--- src/rtl/universal_logic_pkg.sv ---
// Shared op encoding and the behavioural logic-operation function for the
// universal logic pipe.
`default_nettype none

package universal_logic_pkg;

   // Widest operand the shared function handles; callers slice their width.
   localparam int LOGIC_MAX_W = 64;

   typedef logic [2:0] op_t;

   localparam op_t OP_NAND = 3'd0;
   localparam op_t OP_NOR  = 3'd1;
   localparam op_t OP_AND  = 3'd2;
   localparam op_t OP_OR   = 3'd3;
   localparam op_t OP_XOR  = 3'd4;
   localparam op_t OP_XNOR = 3'd5;
   localparam op_t OP_NOT  = 3'd6;
   localparam op_t OP_PASS = 3'd7;

   function automatic logic [LOGIC_MAX_W-1:0] logic_op(
      input logic [LOGIC_MAX_W-1:0] a,
      input logic [LOGIC_MAX_W-1:0] b,
      input op_t                    op
   );
      logic [LOGIC_MAX_W-1:0] r;
      case (op)
         OP_NAND: r = ~(a & b);
         OP_NOR:  r = ~(a | b);
         OP_AND:  r = a & b;
         OP_OR:   r = a | b;
         OP_XOR:  r = a ^ b;
         OP_XNOR: r = ~(a ^ b);
         OP_NOT:  r = ~a;
         default: r = a;
      endcase
      return r;
   endfunction

endpackage

`default_nettype wire

--- src/rtl/universal_logic_core.sv ---
// Combinational bitwise operation with zero and parity flags.
`default_nettype none

module universal_logic_core
   import universal_logic_pkg::*;
#(
   parameter int WIDTH = 8
) (
   input  logic [WIDTH-1:0] a,
   input  logic [WIDTH-1:0] b,
   input  op_t              op,
   output logic [WIDTH-1:0] y,
   output logic             zero,
   output logic             parity
);

   logic [LOGIC_MAX_W-1:0] a_ext;
   logic [LOGIC_MAX_W-1:0] b_ext;
   logic [LOGIC_MAX_W-1:0] y_ext;

   always_comb begin
      a_ext            = '0;
      b_ext            = '0;
      a_ext[WIDTH-1:0] = a;
      b_ext[WIDTH-1:0] = b;
   end

   assign y_ext  = logic_op(a_ext, b_ext, op);
   assign y      = y_ext[WIDTH-1:0];
   assign zero   = (y == '0);
   assign parity = ^y;

   // Bits above WIDTH carry inverted zero-padding and are deliberately dropped.
   generate
      if (WIDTH < LOGIC_MAX_W) begin : g_hi_drop
         logic unused_hi;
         assign unused_hi = ^y_ext[LOGIC_MAX_W-1:WIDTH];
      end
   endgenerate

endmodule

`default_nettype wire

--- src/rtl/universal_logic_pipe.sv ---
// Two-stage valid/ready pipeline applying a selectable bitwise operation,
// with result flags and a completed-transfer counter.
`default_nettype none

module universal_logic_pipe
   import universal_logic_pkg::*;
#(
   parameter int WIDTH = 8,
   parameter int CNT_W = 16
) (
   input  logic             clk,
   input  logic             rst_n,
   input  logic             in_valid,
   output logic             in_ready,
   input  logic [WIDTH-1:0] a,
   input  logic [WIDTH-1:0] b,
   input  op_t              op,
   output logic             out_valid,
   input  logic             out_ready,
   output logic [WIDTH-1:0] y,
   output logic             zero,
   output logic             parity,
   output logic [CNT_W-1:0] done_cnt
);

   logic             active;
   logic             s1_valid;
   logic             s2_valid;
   logic             s1_adv;
   logic             s2_adv;
   logic             in_xfer;
   logic             out_xfer;
   logic [WIDTH-1:0] s1_a;
   logic [WIDTH-1:0] s1_b;
   op_t              s1_op;
   logic [WIDTH-1:0] core_y;
   logic             core_zero;
   logic             core_parity;

   assign s2_adv    = !s2_valid || out_ready;
   assign s1_adv    = !s1_valid || s2_adv;
   // Held low through the first edge after release so in_ready reads 0 in reset.
   assign in_ready  = active && s1_adv;
   assign in_xfer   = in_valid && in_ready;
   assign out_valid = s2_valid;
   assign out_xfer  = s2_valid && out_ready;

   universal_logic_core #(
      .WIDTH(WIDTH)
   ) u_core (
      .a      (s1_a),
      .b      (s1_b),
      .op     (s1_op),
      .y      (core_y),
      .zero   (core_zero),
      .parity (core_parity)
   );

   always_ff @(posedge clk or negedge rst_n) begin
      if (!rst_n) begin
         active   <= 1'b0;
         s1_valid <= 1'b0;
         s1_a     <= '0;
         s1_b     <= '0;
         s1_op    <= OP_NAND;
         s2_valid <= 1'b0;
         y        <= '0;
         zero     <= 1'b0;
         parity   <= 1'b0;
         done_cnt <= '0;
      end else begin
         active <= 1'b1;
         if (s1_adv) begin
            s1_valid <= in_xfer;
            if (in_xfer) begin
               s1_a  <= a;
               s1_b  <= b;
               s1_op <= op;
            end
         end
         if (s2_adv) begin
            s2_valid <= s1_valid;
            if (s1_valid) begin
               y      <= core_y;
               zero   <= core_zero;
               parity <= core_parity;
            end
         end
         if (out_xfer) begin
            done_cnt <= done_cnt + CNT_W'(1);
         end
      end
   end

endmodule

`default_nettype wire
--- config.mk ---
export PLATFORM = ihp-sg13g2
export DESIGN_NAME = universal_logic_pipe
export DESIGN_NICKNAME = d
export VERILOG_FILES = /design/src/rtl/universal_logic_pkg.sv /design/src/rtl/universal_logic_core.sv /design/src/rtl/universal_logic_pipe.sv
export SDC_FILE = /design/constraint.sdc
export NUM_CORES = 1
export LEC_CHECK = 0
export BUFFER_PORTS_ARGS = -buffer_cell sg13g2_buf_2
export CAP_MARGIN = 40
export CORE_MARGIN = 24
export CORE_UTILIZATION = 60
export DETAILED_ROUTE_END_ITERATION = 10
export GPL_ROUTABILITY_DRIVEN = 0
export GPL_TIMING_DRIVEN = 1
export HOLD_SLACK_MARGIN = 0.1
export MAX_ROUTING_LAYER = Metal4
export PLACE_DENSITY = 0.87
export SYNTH_ARGS = -nofsm -noshare
export SYNTH_HDL_FRONTEND = slang
export SYNTH_SLANG_ARGS = --single-unit
--- constraint.sdc ---
create_clock -name clk -period 3.4 [get_ports clk]
set_clock_uncertainty 0.05 [all_clocks]
set_input_delay 0.17 -clock clk [delete_from_list [all_inputs] [get_ports clk]]
set_output_delay 0.17 -clock clk [all_outputs]
set_load 0.005 [all_outputs]
; ---- Word level (Yosys, flattened, before mapping)
; Cells that the tools add are included.
[classes]
n_addsub = 1
n_eq_ne = 6
mux = 1
bitwise_logic = 7
n_reduce_logical = 12
[op_table]
columns = cell, count
row1 = one-hot mux 8 bit (7 select lines), 1
row2 = inverter 8 bit, 4
row3 = "adder 16 x 1 -> 16 bit, second input constant", 1
row4 = "== test 3 bit, second input constant", 3
row5 = AND 8 bit, 1
row6 = logical NOT 8 bit, 1
row7 = bitwise OR 8 bit, 1
row8 = parity 8 bit, 1
row9 = XOR 8 bit, 1
row10 = "== test 3 x 2 -> 1 bit, second input constant", 2
row11 = AND reduction 2 bit, 2
row12 = "== test 3 x 1 -> 1 bit, second input constant", 1
row13 = logical AND 1 bit, 3
row14 = logical NOT 3 bit, 1
row15 = logical NOT 1 bit, 2
row16 = logical OR 1 bit, 2
[totals]
ff_bits = 48
out_inout_bits = 28
elab_cells = 37

; ---- Longest topological paths before layout
; Gate-level depths: netlist of run 1.
[depth]
ltp_word = 6
ltp_mapped = 10
mapped_depth_nobuf = 8

; ---- Modules after synthesis
; From an unflattened synthesis of run 1, not the netlist that was laid out.
[hier_totals]
hier_cells = 252
hier_area_um2 = 4753.7
[modules_own_cells]
columns = module, n_inst, cells_per_inst, area_per_inst_um2, seq_area_each_um2
row1 = universal_logic_pipe, 1, 128, 3431.0, 2351.5
row2 = universal_logic_core, 1, 124, 1322.7, 0.0

; ---- Worst setup path after synthesis of run 1
; No wires, ideal clock.
[synth_timing]
path_kind = flip-flop to flip-flop
from = register done_cnt[0]
to = register done_cnt[15]
arrival_ps = 1234
required_ps = 3228
slack_ps = 1994
path_stages_with_launch = 10
n_path_buf = 1
cell_sequence = dfrbpq_1 -> nand3_1 -> nor3_2 -> and2_1 -> buf_4 -> and4_1 -> and2_2 -> and2_2 -> nand3_1 -> xnor2_1
[synth_between]
elab_chain_len = 1
[synth_rtl]
columns = element, line_no
row1 = "start, declared", universal_logic_pipe.sv:23  ; output logic [CNT_W-1:0] done_cnt
row2 = "start signal, assigned", universal_logic_pipe.sv:90  ; done_cnt <= done_cnt + CNT_W'(1);
row3 = adder 16 x 1 -> 16 bit, universal_logic_pipe.sv:90
; No other way between the ends.
; A chain may end at the register's enable or synchronous reset.

; ---- Worst setup path in the final report of run 1
[layout_timing]
from = register s1_op[0]
to = register zero
[layout_between]
elab_chain_len = 3
[layout_rtl]
columns = element, line_no
row1 = "start, declared", universal_logic_pipe.sv:35  ; op_t s1_op;
row2 = "start signal, assigned", universal_logic_pipe.sv:78  ; s1_op <= op;
row3 = "== test 3 bit, or another cell as far along", universal_logic_pkg.sv:27  ; case (op)
row4 = one-hot mux 8 bit (7 select lines) *, universal_logic_pkg.sv:27
row5 = logical NOT 8 bit *, universal_logic_core.sv:30  ; assign zero = (y == '0);
row6 = "end signal, assigned", universal_logic_pipe.sv:85  ; zero <= core_zero;
row7 = "end, declared", universal_logic_pipe.sv:21  ; output logic zero,
; Every way passes the cells marked *; elsewhere a longest branch is shown, timed or not.

==> flow_summary.yaml, run 1 <==
sta:
  hold_viol_final: 0
  timing.hold.ws_ns: 0.124
  final_max_slew_viol_count: 0
  period_share_pct: 52.9
  drv_fanout: 0
  setup_tns_ns: 0
  fmax_ghz: 0.556
  tightest_slew_ns: 0.285
  setup_viol: 0
  finalCriticalPeriod_ns: 1.80
  fin_ws_ns: 1.60
  slew_headroom_pct: 88.6
  rsz0062_at_grt: "false"
min_path:
  whs_path_depth: 3
  min_path_type: "in -> reg"
finish:
  nNetsFinal: 362
  areaGrowthSynthToFinish_pct: 19.9
  register_area_um2: 2350
  drive_gt1_share_pct: 19.0
  fillers: 304
  multi_input_area_um2: 2170
  antennaDiodeCount: 0
  post-route-util_pct: 76.5
drt:
  drt_first_pass_iters: 4
  wl_metal4_um: 151
  drcViolationCount: 0
  wl_metal3_um: 3230
  initialDrtViolationCount: 139
  wl_metal2_um: 4780
  wirelength_um: 8160
  vias: 2001
  vias_per_cell: 5.94
  post_drt_wl_per_cell_um: 24.2
  ant_nets: 0
global_route:
  antenna_found_initial: 0
  grt_max_degree: 9
  grt.overflow.total: 0
  grt_use_total_pct: 8.70
  grt_pass1_vias: 2036
  grt_pass1_wl_um: 12900
setup_path:
  reg2reg_depth: 11
  worstReg2RegEnd: "zero$_DFFE_PN0P_"
  worstPathArrival_ns: 1.85
  cp.required_ns: 3.45
  path_class: "reg -> reg"
  cp_max_fo: 8
  startpoint: "s1_op[0]$_DFFE_PN0P_"
  endpoint: "zero$_DFFE_PN0P_"
  end_kind: "flop"
  start_kind: "flop"
  r2r_start: "s1_op[0]$_DFFE_PN0P_"
  r2r_slack_ns: 1.60
power:
  power_frac_seq_pct: 62.1
  power.density_nw_per_um2: 288
  p_leak_nw: 147
  pwr-share-comb_pct: 25.0
  internal_power_mw: 1.25
  switching_share_pct: 22.6
  p_sw_uw: 363
  power_frac_clock_pct: 12.9
  ir_worst_vdd_mv: 4.98
yosys:
  yosysWarnings: 1
  synth_nets: 275
  yosysSeqAreaShare_pct: 50.5
  syn_area_um2: 4660
  yosys.area.top_type: "dfrbpq_1"
  synth_top_area_share_pct: 50.5
  synth_cell_types: 27
  yosys-top-cells-area: "dfrbpq_1 (50%), mux2_1 (10%), xnor2_1 (7.8%)"
  syn_inst: 252
  synth-seq-cells: 48
  syn_avg_cell_area_um2: 18.5
clocking:
  clock_path_buffers: 2
  clockRootBuffer: "buf_4"
  clock_latency_ns: 0.22
  post-cts-setup-buffers: 0
  cts.clk_slew.worst_paths_ns: 0.04
  cts.sinks: 48
  cts_buffers: 9
  tritoncts: "built"
  ctsHoldBuffers: 19
  post_cts_resized: 0
  htreeDepth: 3
floorplan:
  dieArea_um2: 18500
  coreArea_um2: 7300
  start_util_pct: 63.8
  die_h_um: 136
  rows: 22
  ioPinCount: 51
  taps: 0
  die_w_um: 136
placed_design:
  io_buffers: 50
  dpl_worst_slack_ns: 1.63
  dpl.hpwl_um: 6210
run_status:
  status: "finished, final reports clean"
run:
  drv_cap: 0
worst max-delay path, stage by stage (launching register included):
cell and delay, ns:
dfrbpq_1 0.24, buf_1 0.18, buf_1 0.18, buf_1 0.19
nor2_1 0.07, a21oi_1 0.08, o21ai_1 0.06, a21o_1 0.16
nor4_1 0.17, nand2_1 0.08, nor4_1 0.12, a21o_1 0.10
cell usage after synthesis:
master    instances
tiehi             1
nand2b_2          1
nand2_1           9
mux2_1           26
a21oi_1           9
and4_1            2
a21o_1            9
and3_1            1
nand2_2           1
nor3_2            1
nand2b_1         10
nor2_1           10
xnor2_1          25
nor4_1            2
buf_4             1
nor2b_1           8
nand3b_1          9
nand4_1           1
and2_1           10
buf_2             6
nand3_1          20
inv_1             2
buf_1             7
and2_2            2
o21ai_1          25
dfrbpq_1         48
xor2_1            6
per-stage QoR:
stage / area, µm² / power [mW] / instances
global route: 5590 / 1.69 / 337
floorplan: 4660 / 1.26 / 252
CTS: 5590 / 1.62 / 337
finish: 5590 / 1.61 / 337
global placement: 5150 / 1.39 / 309
detailed placement: 5150 / 1.40 / 309
kinds of logic (layout without fill, tap and decap cells):
family	count (synthesis)	count (layout)	synth area share (%)
DFF	48	48	50.5
and+or+nand+nor	87	87	17.7
other	1	1	0.156
xor gates and xnor gates	31	31	9.66
AOI/OAI and AO/OA	43	43	9.07
buffers and inverters	16	101	2.80
muxes	26	26	10.1
power by group through the flow:
| stage | combinational, mW | sequential [mW] | clock, mW |
|---|---|---|---|
| 2_1_floorplan | 0.267 | 0.989 | 0 |
| 3_3_place_gp | 0.384 | 1.01 | 0 |
| 3_5_place_dp | 0.393 | 1.01 | 0 |
| 4_1_cts | 0.408 | 1.00 | 0.215 |
| 5_1_grt | 0.446 | 1.01 | 0.234 |
| 6_report | 0.402 | 1.00 | 0.208 |
worst min-delay path by stage:
stage	start	to
floorplan	rst_n	active$_DFF_PN0_
global placement	done_cnt[15]$_DFFE_PN0P_	done_cnt[15]$_DFFE_PN0P_
detailed placement	done_cnt[15]$_DFFE_PN0P_	done_cnt[15]$_DFFE_PN0P_
CTS	out_ready	done_cnt[1]$_DFFE_PN0P_
global route	out_ready	done_cnt[0]$_DFFE_PN0P_
finish	out_ready	done_cnt[1]$_DFFE_PN0P_
per-layer routing:
metal	global-route usage (%)	share of wire (%)	up-vias
Metal5	-	0	-
Metal4	0	1.8	0
Metal3	8.81	40	38
Metal2	17.3	59	879
Metal1	-	-	1084
state kept, by name (all words and copies together), names as in the netlist:
name       cells
done_cnt      16
s1_a           8
s1_b           8
y              8
s1_op          3
active         1
out_valid      1
parity         1
s1_valid       1
zero           1
layout make-up:
| cell class | count | area share, % |
|---|---|---|
| timing repair buffer | 90 | 16.4 |
| tie | 1 | 0.130 |
| inverter | 2 | 0.195 |
| clock buffer | 9 | 2.34 |
| sequential | 48 | 42.1 |
| multi-input combinational | 187 | 38.8 |
cells in the final DEF (no fill, tap or decap), types with 19 or more instances in the layout:
cell type / instances
buf_1: 21
nand3_1: 20
buf_2: 50
dfrbpq_1: 48
xnor2_1: 25
dlygate4sd3_1: 19
mux2_1: 26
o21ai_1: 25
No activity file was read; power rests on OpenSTA's default activity.
==> run 2, diff against run 1 <==
- CORE_UTILIZATION: 60 -> 51
- PLACE_DENSITY: 0.87 -> 0.78
- clock period: 3.4 -> 1.6 ns (I/O delays scaled with it)
==> run 2 against run 1 <==
Compared with the run above:
- fmax up 24%
- combinational power up 120%
- sequential share of layout area is 0.70 points lower
- die area rose by 11%
- non-clock buffer count rose by 6
- flip-flop and latch count stayed put
- utilization decreased by 11 points
- wire length up 2.4%
- worst setup slack got worse by 1.5 ns
==> flow_summary.yaml, run 2 (same netlist as run 1, synthesis figures left out) <==
run_status:
  status: "finished, final reports clean"
sta:
  rsz0062_at_grt: "false"
  tightest_slew_ns: 0.215
  period_share_pct: 91.0
  fmax_ghz: 0.687
  final_max_slew_viol_count: 0
  slew_headroom_pct: 91.4
  setup_tns_ns: 0
  hold_viol_final: 0
  drv_fanout: 0
  setup_viol: 0
  finalCriticalPeriod_ns: 1.46
setup_path:
  path_class: "reg -> reg"
  reg2reg_depth: 9
  worstReg2RegEnd: "zero$_DFFE_PN0P_"
  worstPathArrival_ns: 1.52
  r2r_start: "s1_op[2]$_DFFE_PN0P_"
  r2r_slack_ns: 0.14
  start_kind: "flop"
  cp.required_ns: 1.66
  end_kind: "flop"
  cp_max_fo: 8
drt:
  wl_metal2_um: 4730
  vias: 2007
  ant_nets: 0
  wirelength_um: 8360
  drt_first_pass_iters: 4
  vias_per_cell: 5.85
  post_drt_wl_per_cell_um: 24.4
  drcViolationCount: 0
  wl_metal3_um: 3530
  wl_metal4_um: 92
  initialDrtViolationCount: 123
power:
  power_frac_clock_pct: 13.3
  ir_worst_vdd_mv: 6.28
  pwr-share-comb_pct: 25.3
  internal_power_mw: 2.66
  power_frac_seq_pct: 61.4
  p_sw_uw: 794
  power.density_nw_per_um2: 609
  p_leak_nw: 226
  switching_share_pct: 23.0
placed_design:
  io_buffers: 50
  placed_cells_incl_taps: 312
  dpl.hpwl_um: 6370
floorplan:
  ioPinCount: 51
  rows: 24
  dieArea_um2: 20600
  die_w_um: 144
  start_util_pct: 53.8
  coreArea_um2: 8670
  taps: 0
  die_h_um: 144
finish:
  fillers: 424
  register_area_um2: 2350
  antennaDiodeCount: 0
  nNetsFinal: 368
  multi_input_area_um2: 2170
  final_cells: 343
  regMostFlops: "done_cnt"
  areaGrowthSynthToFinish_pct: 21.9
  final_common_cell: "buf_2"
  drive_gt1_share_pct: 20.1
  mostFrequentLayoutCells: "buf_2 (54), dfrbpq_1 (48), mux2_1 (26)"
  largest_reg_flops: 16
min_path:
  hold_end: "done_cnt[15]$_DFFE_PN0P_"
  hp-start: "done_cnt[15]$_DFFE_PN0P_"
  whs_path_depth: 1
  min_path_type: "reg -> reg"
global_route:
  grt_use_total_pct: 8.11
  antenna_found_initial: 0
  grt_max_degree: 9
  grt_pass1_wl_um: 13400
  grt.overflow.total: 0
  grt_pass1_vias: 2077
clocking:
  cts.sinks: 48
  cts_buffers: 9
  htreeDepth: 3
  clock_path_buffers: 2
  tritoncts: "built"
  post-cts-setup-buffers: 0
  clockRootBuffer: "buf_4"
  cts.clk_slew.worst_paths_ns: 0.04
  clock_latency_ns: 0.23
run:
  drv_cap: 0
==> run 2: final cells by class <==
cell class	instances	share of cell area (%)
multi-input cells	187	38.2
tie cells	1	0.128
flip-flops and latches	48	41.4
repair buffers	96	17.8
clock buffers	9	2.30
inverters	2	0.192
==> run 2: what timing repair did <==
action | in CTS | in global routing
gates resized for setup | 0 | 1
setup endpoints to repair | 0 | 1
hold buffers | 22 | 0
endpoints found under the hold margin | 31 | 0
==> run 2: how the worst max path moves through the flow <==
stage                                  from                        to  slack (ns)  cells after the start
finish                 s1_op[2]$_DFFE_PN0P_          zero$_DFFE_PN0P_        0.14                      9
global placement    done_cnt[0]$_DFFE_PN0P_  done_cnt[15]$_DFFE_PN0P_        0.20                      8
global route           s1_op[2]$_DFFE_PN0P_          zero$_DFFE_PN0P_        0.01                      9
detailed placement     s1_op[2]$_DFFE_PN0P_        parity$_DFFE_PN0P_        0.16                      9
floorplan           done_cnt[0]$_DFFE_PN0P_  done_cnt[15]$_DFFE_PN0P_        0.19                      9
CTS                    s1_op[2]$_DFFE_PN0P_        parity$_DFFE_PN0P_        0.14                      9
==> run 2: worst max-delay path: stages (launching register included) <==
cell and delay, ns:
dfrbpq_1 0.25, buf_1 0.14, nor2b_1 0.05, o21ai_1 0.10, nand3_1 0.10, a21o_1 0.18
nor4_1 0.17, nand2_1 0.08, nor4_1 0.12, a21o_1 0.10
==> run 2: per-stage QoR <==
step	hold slack (ns)	area [µm²]	total power [mW]	setup slack, ns	utilization [%]
finish	0.230	5680	3.46	0.145	65.6
global route	0.252	5680	3.64	0.0142	65.6
CTS	0.233	5680	3.49	0.138	65.5
detailed placement	0.220	5190	3.00	0.162	59.9
global placement	0.219	5190	2.96	0.204	59.9
floorplan	0.127	4660	2.67	0.194	-
==> run 2: per-layer routing <==
layer / global-route usage, % / vias to the layer above / share of wire [%]
Metal5: - / - / 0
Metal1: - / 1083 / -
Metal4: 0 / 0 / 1.1
Metal3: 8.63 / 16 / 42
Metal2: 15.5 / 908 / 57
==> run 2: power by group through the flow <==
stage | registers, mW | logic, mW | clock network (mW)
6_report | 2.12 | 0.876 | 0.459
3_3_place_gp | 2.14 | 0.826 | 0
3_5_place_dp | 2.15 | 0.853 | 0
2_1_floorplan | 2.10 | 0.568 | 0
4_1_cts | 2.13 | 0.890 | 0.468
5_1_grt | 2.16 | 0.972 | 0.514
==> run 3, diff against run 2 <==
- ABC_AREA: not set -> 1
- BUFFER_PORTS_ARGS: -buffer_cell sg13g2_buf_2 -> not set
- CORE_UTILIZATION: 51 -> 56
- DONT_BUFFER_PORTS: not set -> 1
==> run 3 against run 2 <==
Compared with the run above:
- register-to-register slack lost 0.03 ns
- synthesized cell count grew 24%
- highest routed layer unchanged
- fmax shrank 2.2%
- clock power shrank 1%
- global-route usage grew 0.11 points
==> flow_summary.yaml, run 3 <==
run_status:
  status: "finished, final reports clean"
yosys:
  synthFlopType: "dfrbpq_1"
  synth_cell_types: 22
  syn_inst: 312
  syn_avg_cell_area_um2: 14.7
  syn_area_um2: 4580
  synth_top_area_share_pct: 51.4
  synthTopCellsByCount: "nand2_1 (70), dfrbpq_1 (48), a21oi_1 (35)"
  yosys.area.top_type: "dfrbpq_1"
  yosysSeqAreaShare_pct: 51.4
  synth_nets: 335
  yosysWarnings: 1
  yosys-top-cells-area: "dfrbpq_1 (51%), nand2_1 (11%), a21oi_1 (6.9%)"
  synth-seq-cells: 48
  synth_most_common_cell: "nand2_1"
sta:
  fin_ws_ns: 0.113
  setup_viol: 0
  finalCriticalPeriod_ns: 1.49
  final_max_slew_viol_count: 0
  slew_headroom_pct: 90.0
  tightest_slew_ns: 0.250
  drv_fanout: 0
  period_share_pct: 93.0
  hold_viol_final: 0
  fmax_ghz: 0.672
power:
  power.density_nw_per_um2: 602
  ir_worst_vdd_mv: 6.33
  switching_share_pct: 24.5
  p_sw_uw: 780
  internal_power_mw: 2.40
  power_mw: 3.18
  p_leak_nw: 192
  pwr-share-comb_pct: 21.9
  power_frac_seq_pct: 63.8
  power_frac_clock_pct: 14.2
finish:
  areaGrowthSynthToFinish_pct: 15.6
  final_common_cell: "nand2_1"
  largest_reg_flops: 16
  multi_input_area_um2: 2010
  drive_gt1_share_pct: 10.1
  register_area_um2: 2360
  stdcell_area_um2: 5290
  nNetsFinal: 391
  post-route-util_pct: 67.4
  mostFrequentLayoutCells: "nand2_1 (65), dfrbpq_1 (44), a21oi_1 (35)"
  antennaDiodeCount: 0
  regMostFlops: "done_cnt"
  fillers: 382
clocking:
  clockRootBuffer: "buf_4"
  clock_path_buffers: 2
  tritoncts: "built"
  clock_latency_ns: 0.23
  cts.clk_slew.worst_paths_ns: 0.04
  cts_buffers: 9
  htreeDepth: 3
  cts.sinks: 48
floorplan:
  die_w_um: 138
  coreArea_um2: 7850
  die_h_um: 138
  rows: 23
  dieArea_um2: 19200
  taps: 0
  start_util_pct: 58.3
  ioPinCount: 51
setup_path:
  start_kind: "flop"
  crit_family: "simple AND/OR/NAND/NOR gates"
  crit_chain: "nand3_1 -> nor2_2 -> nand2_2 -> nor2_2 -> nand2_2 -> nor3_2 -> nand2_2 -> nor2b_2 -> nand3_1 -> nor2_2 -> xnor2_1"
  path_class: "reg -> reg"
  cp_max_fo: 4
  cp.required_ns: 1.65
  cpPeakStageDelay_ns: 0.21
  worstPathArrival_ns: 1.54
  end_kind: "flop"
  crit_buf_inv: 0
  crit_slowest_cell: "dfrbpq_2"
global_route:
  grt_pass1_vias: 2094
  grt_use_total_pct: 8.21
  antenna_found_initial: 0
  grt_max_degree: 49
  grt_pass1_wl_um: 12900
  grt.overflow.total: 0
drt:
  wirelength_um: 8400
  routed.top_layer: "Metal4"
  post_drt_wl_per_cell_um: 22.9
  wl_metal2_um: 4440
  vias: 2120
  wl_metal4_um: 163
  drt_first_pass_iters: 4
  initialDrtViolationCount: 116
  ant_nets: 0
  drcViolationCount: 0
  vias_per_cell: 5.79
  wl_metal3_um: 3790
placed_design:
  dpl.hpwl_um: 5810
  io_buffers: 0
  place_area_um2: 4610
  dpl_worst_slack_ns: 0.0847
run:
  drv_cap: 0
min_path:
  min_path_type: "in -> reg"
[run 3: cell types whose count changed after synthesis, moves of 5 or more]
cell | before | now
a21o_1 | 9 | 1
nand2_1 | 9 | 70
xnor2_1 | 25 | 17
mux2_1 | 26 | 1
inv_1 | 2 | 33
nand3b_1 | 9 | 0
a21oi_1 | 9 | 35
nand2b_1 | 10 | 5
and2_1 | 10 | 2
o21ai_1 | 25 | 4
buf_2 | 6 | 0
nor3_1 | 0 | 8
nor2_1 | 10 | 32
[run 3: layout make-up]
class                      count  area share (%)
inverter                      33            3.43
timing repair buffer          54            11.4
multi-input combinational    221            38.0
tie                            1           0.137
sequential                    48            44.6
clock buffer                   9            2.47
[run 3: power by group through the flow]
| stage | Clock (mW) | Sequential, mW | Combinational [mW] |
|---|---|---|---|
| 2_1_floorplan | 0 | 2.00 | 0.485 |
| 3_3_place_gp | 0 | 2.04 | 0.584 |
| 3_5_place_dp | 0 | 2.05 | 0.602 |
| 4_1_cts | 0.466 | 2.04 | 0.654 |
| 5_1_grt | 0.515 | 2.06 | 0.793 |
| 6_report | 0.453 | 2.03 | 0.697 |
[run 3: what timing repair did]
item,in CTS,in global routing
hold buffers,22,0
setup buffers,0,10
hold endpoints to repair,79,0
setup endpoints to repair,0,4
resized for setup,0,15
[run 3: final timing paths]
| kind | cells after the start | to | from | slack, ns |
|---|---|---|---|---|
| setup reg to reg | 11 | done_cnt[13]$_DFFE_PN0P_ | done_cnt[1]$_DFFE_PN0P_ | 0.11 |
| max in group asynchronous | 4 | done_cnt[10]$_DFFE_PN0P_ | rst_n | 0.54 |
| setup / recovery | 11 | done_cnt[13]$_DFFE_PN0P_ | done_cnt[1]$_DFFE_PN0P_ | 0.11 |
| hold reg to reg | 1 | done_cnt[15]$_DFFE_PN0P_ | done_cnt[15]$_DFFE_PN0P_ | 0.25 |
| min in group asynchronous | 3 | out_valid$_DFFE_PN0P_ | rst_n | 0.58 |
| hold / removal | 3 | s1_a[7]$_DFFE_PN0P_ | in_valid | 0.16 |
[run 3: cells by family after synthesis]
kind of cell,after synthesis,share of synthesized area (%)
XOR/XNOR,20,6.34
flip-flops,48,51.4
other,1,0.159
buffers and inverters,42,5.35
AND/OR/NAND/NOR,160,28.4
AO/OA/AOI/OAI,40,8.01
multiplexers,1,0.397
[run 3: tightest hold or removal path: stages]
cell and delay (ns):
nand2_1 0.13, buf_1 0.13, a21oi_1 0.06
[run 3: metrics by stage]
stage,std cells,hold slack (ns),TNS (ns)
floorplan,312,0.127,0
global placement,317,0.146,0
detailed placement,317,0.148,0
CTS,348,0.141,0
global route,366,0.172,-0.00772
finish,366,0.162,0
[run 3: layer usage]
metal / vias to the layer above / GRT usage (%)
Metal5: - / -
Metal4: 0 / 0
Metal3: 34 / 9.26
Metal2: 948 / 15.1
Metal1: 1138 / -
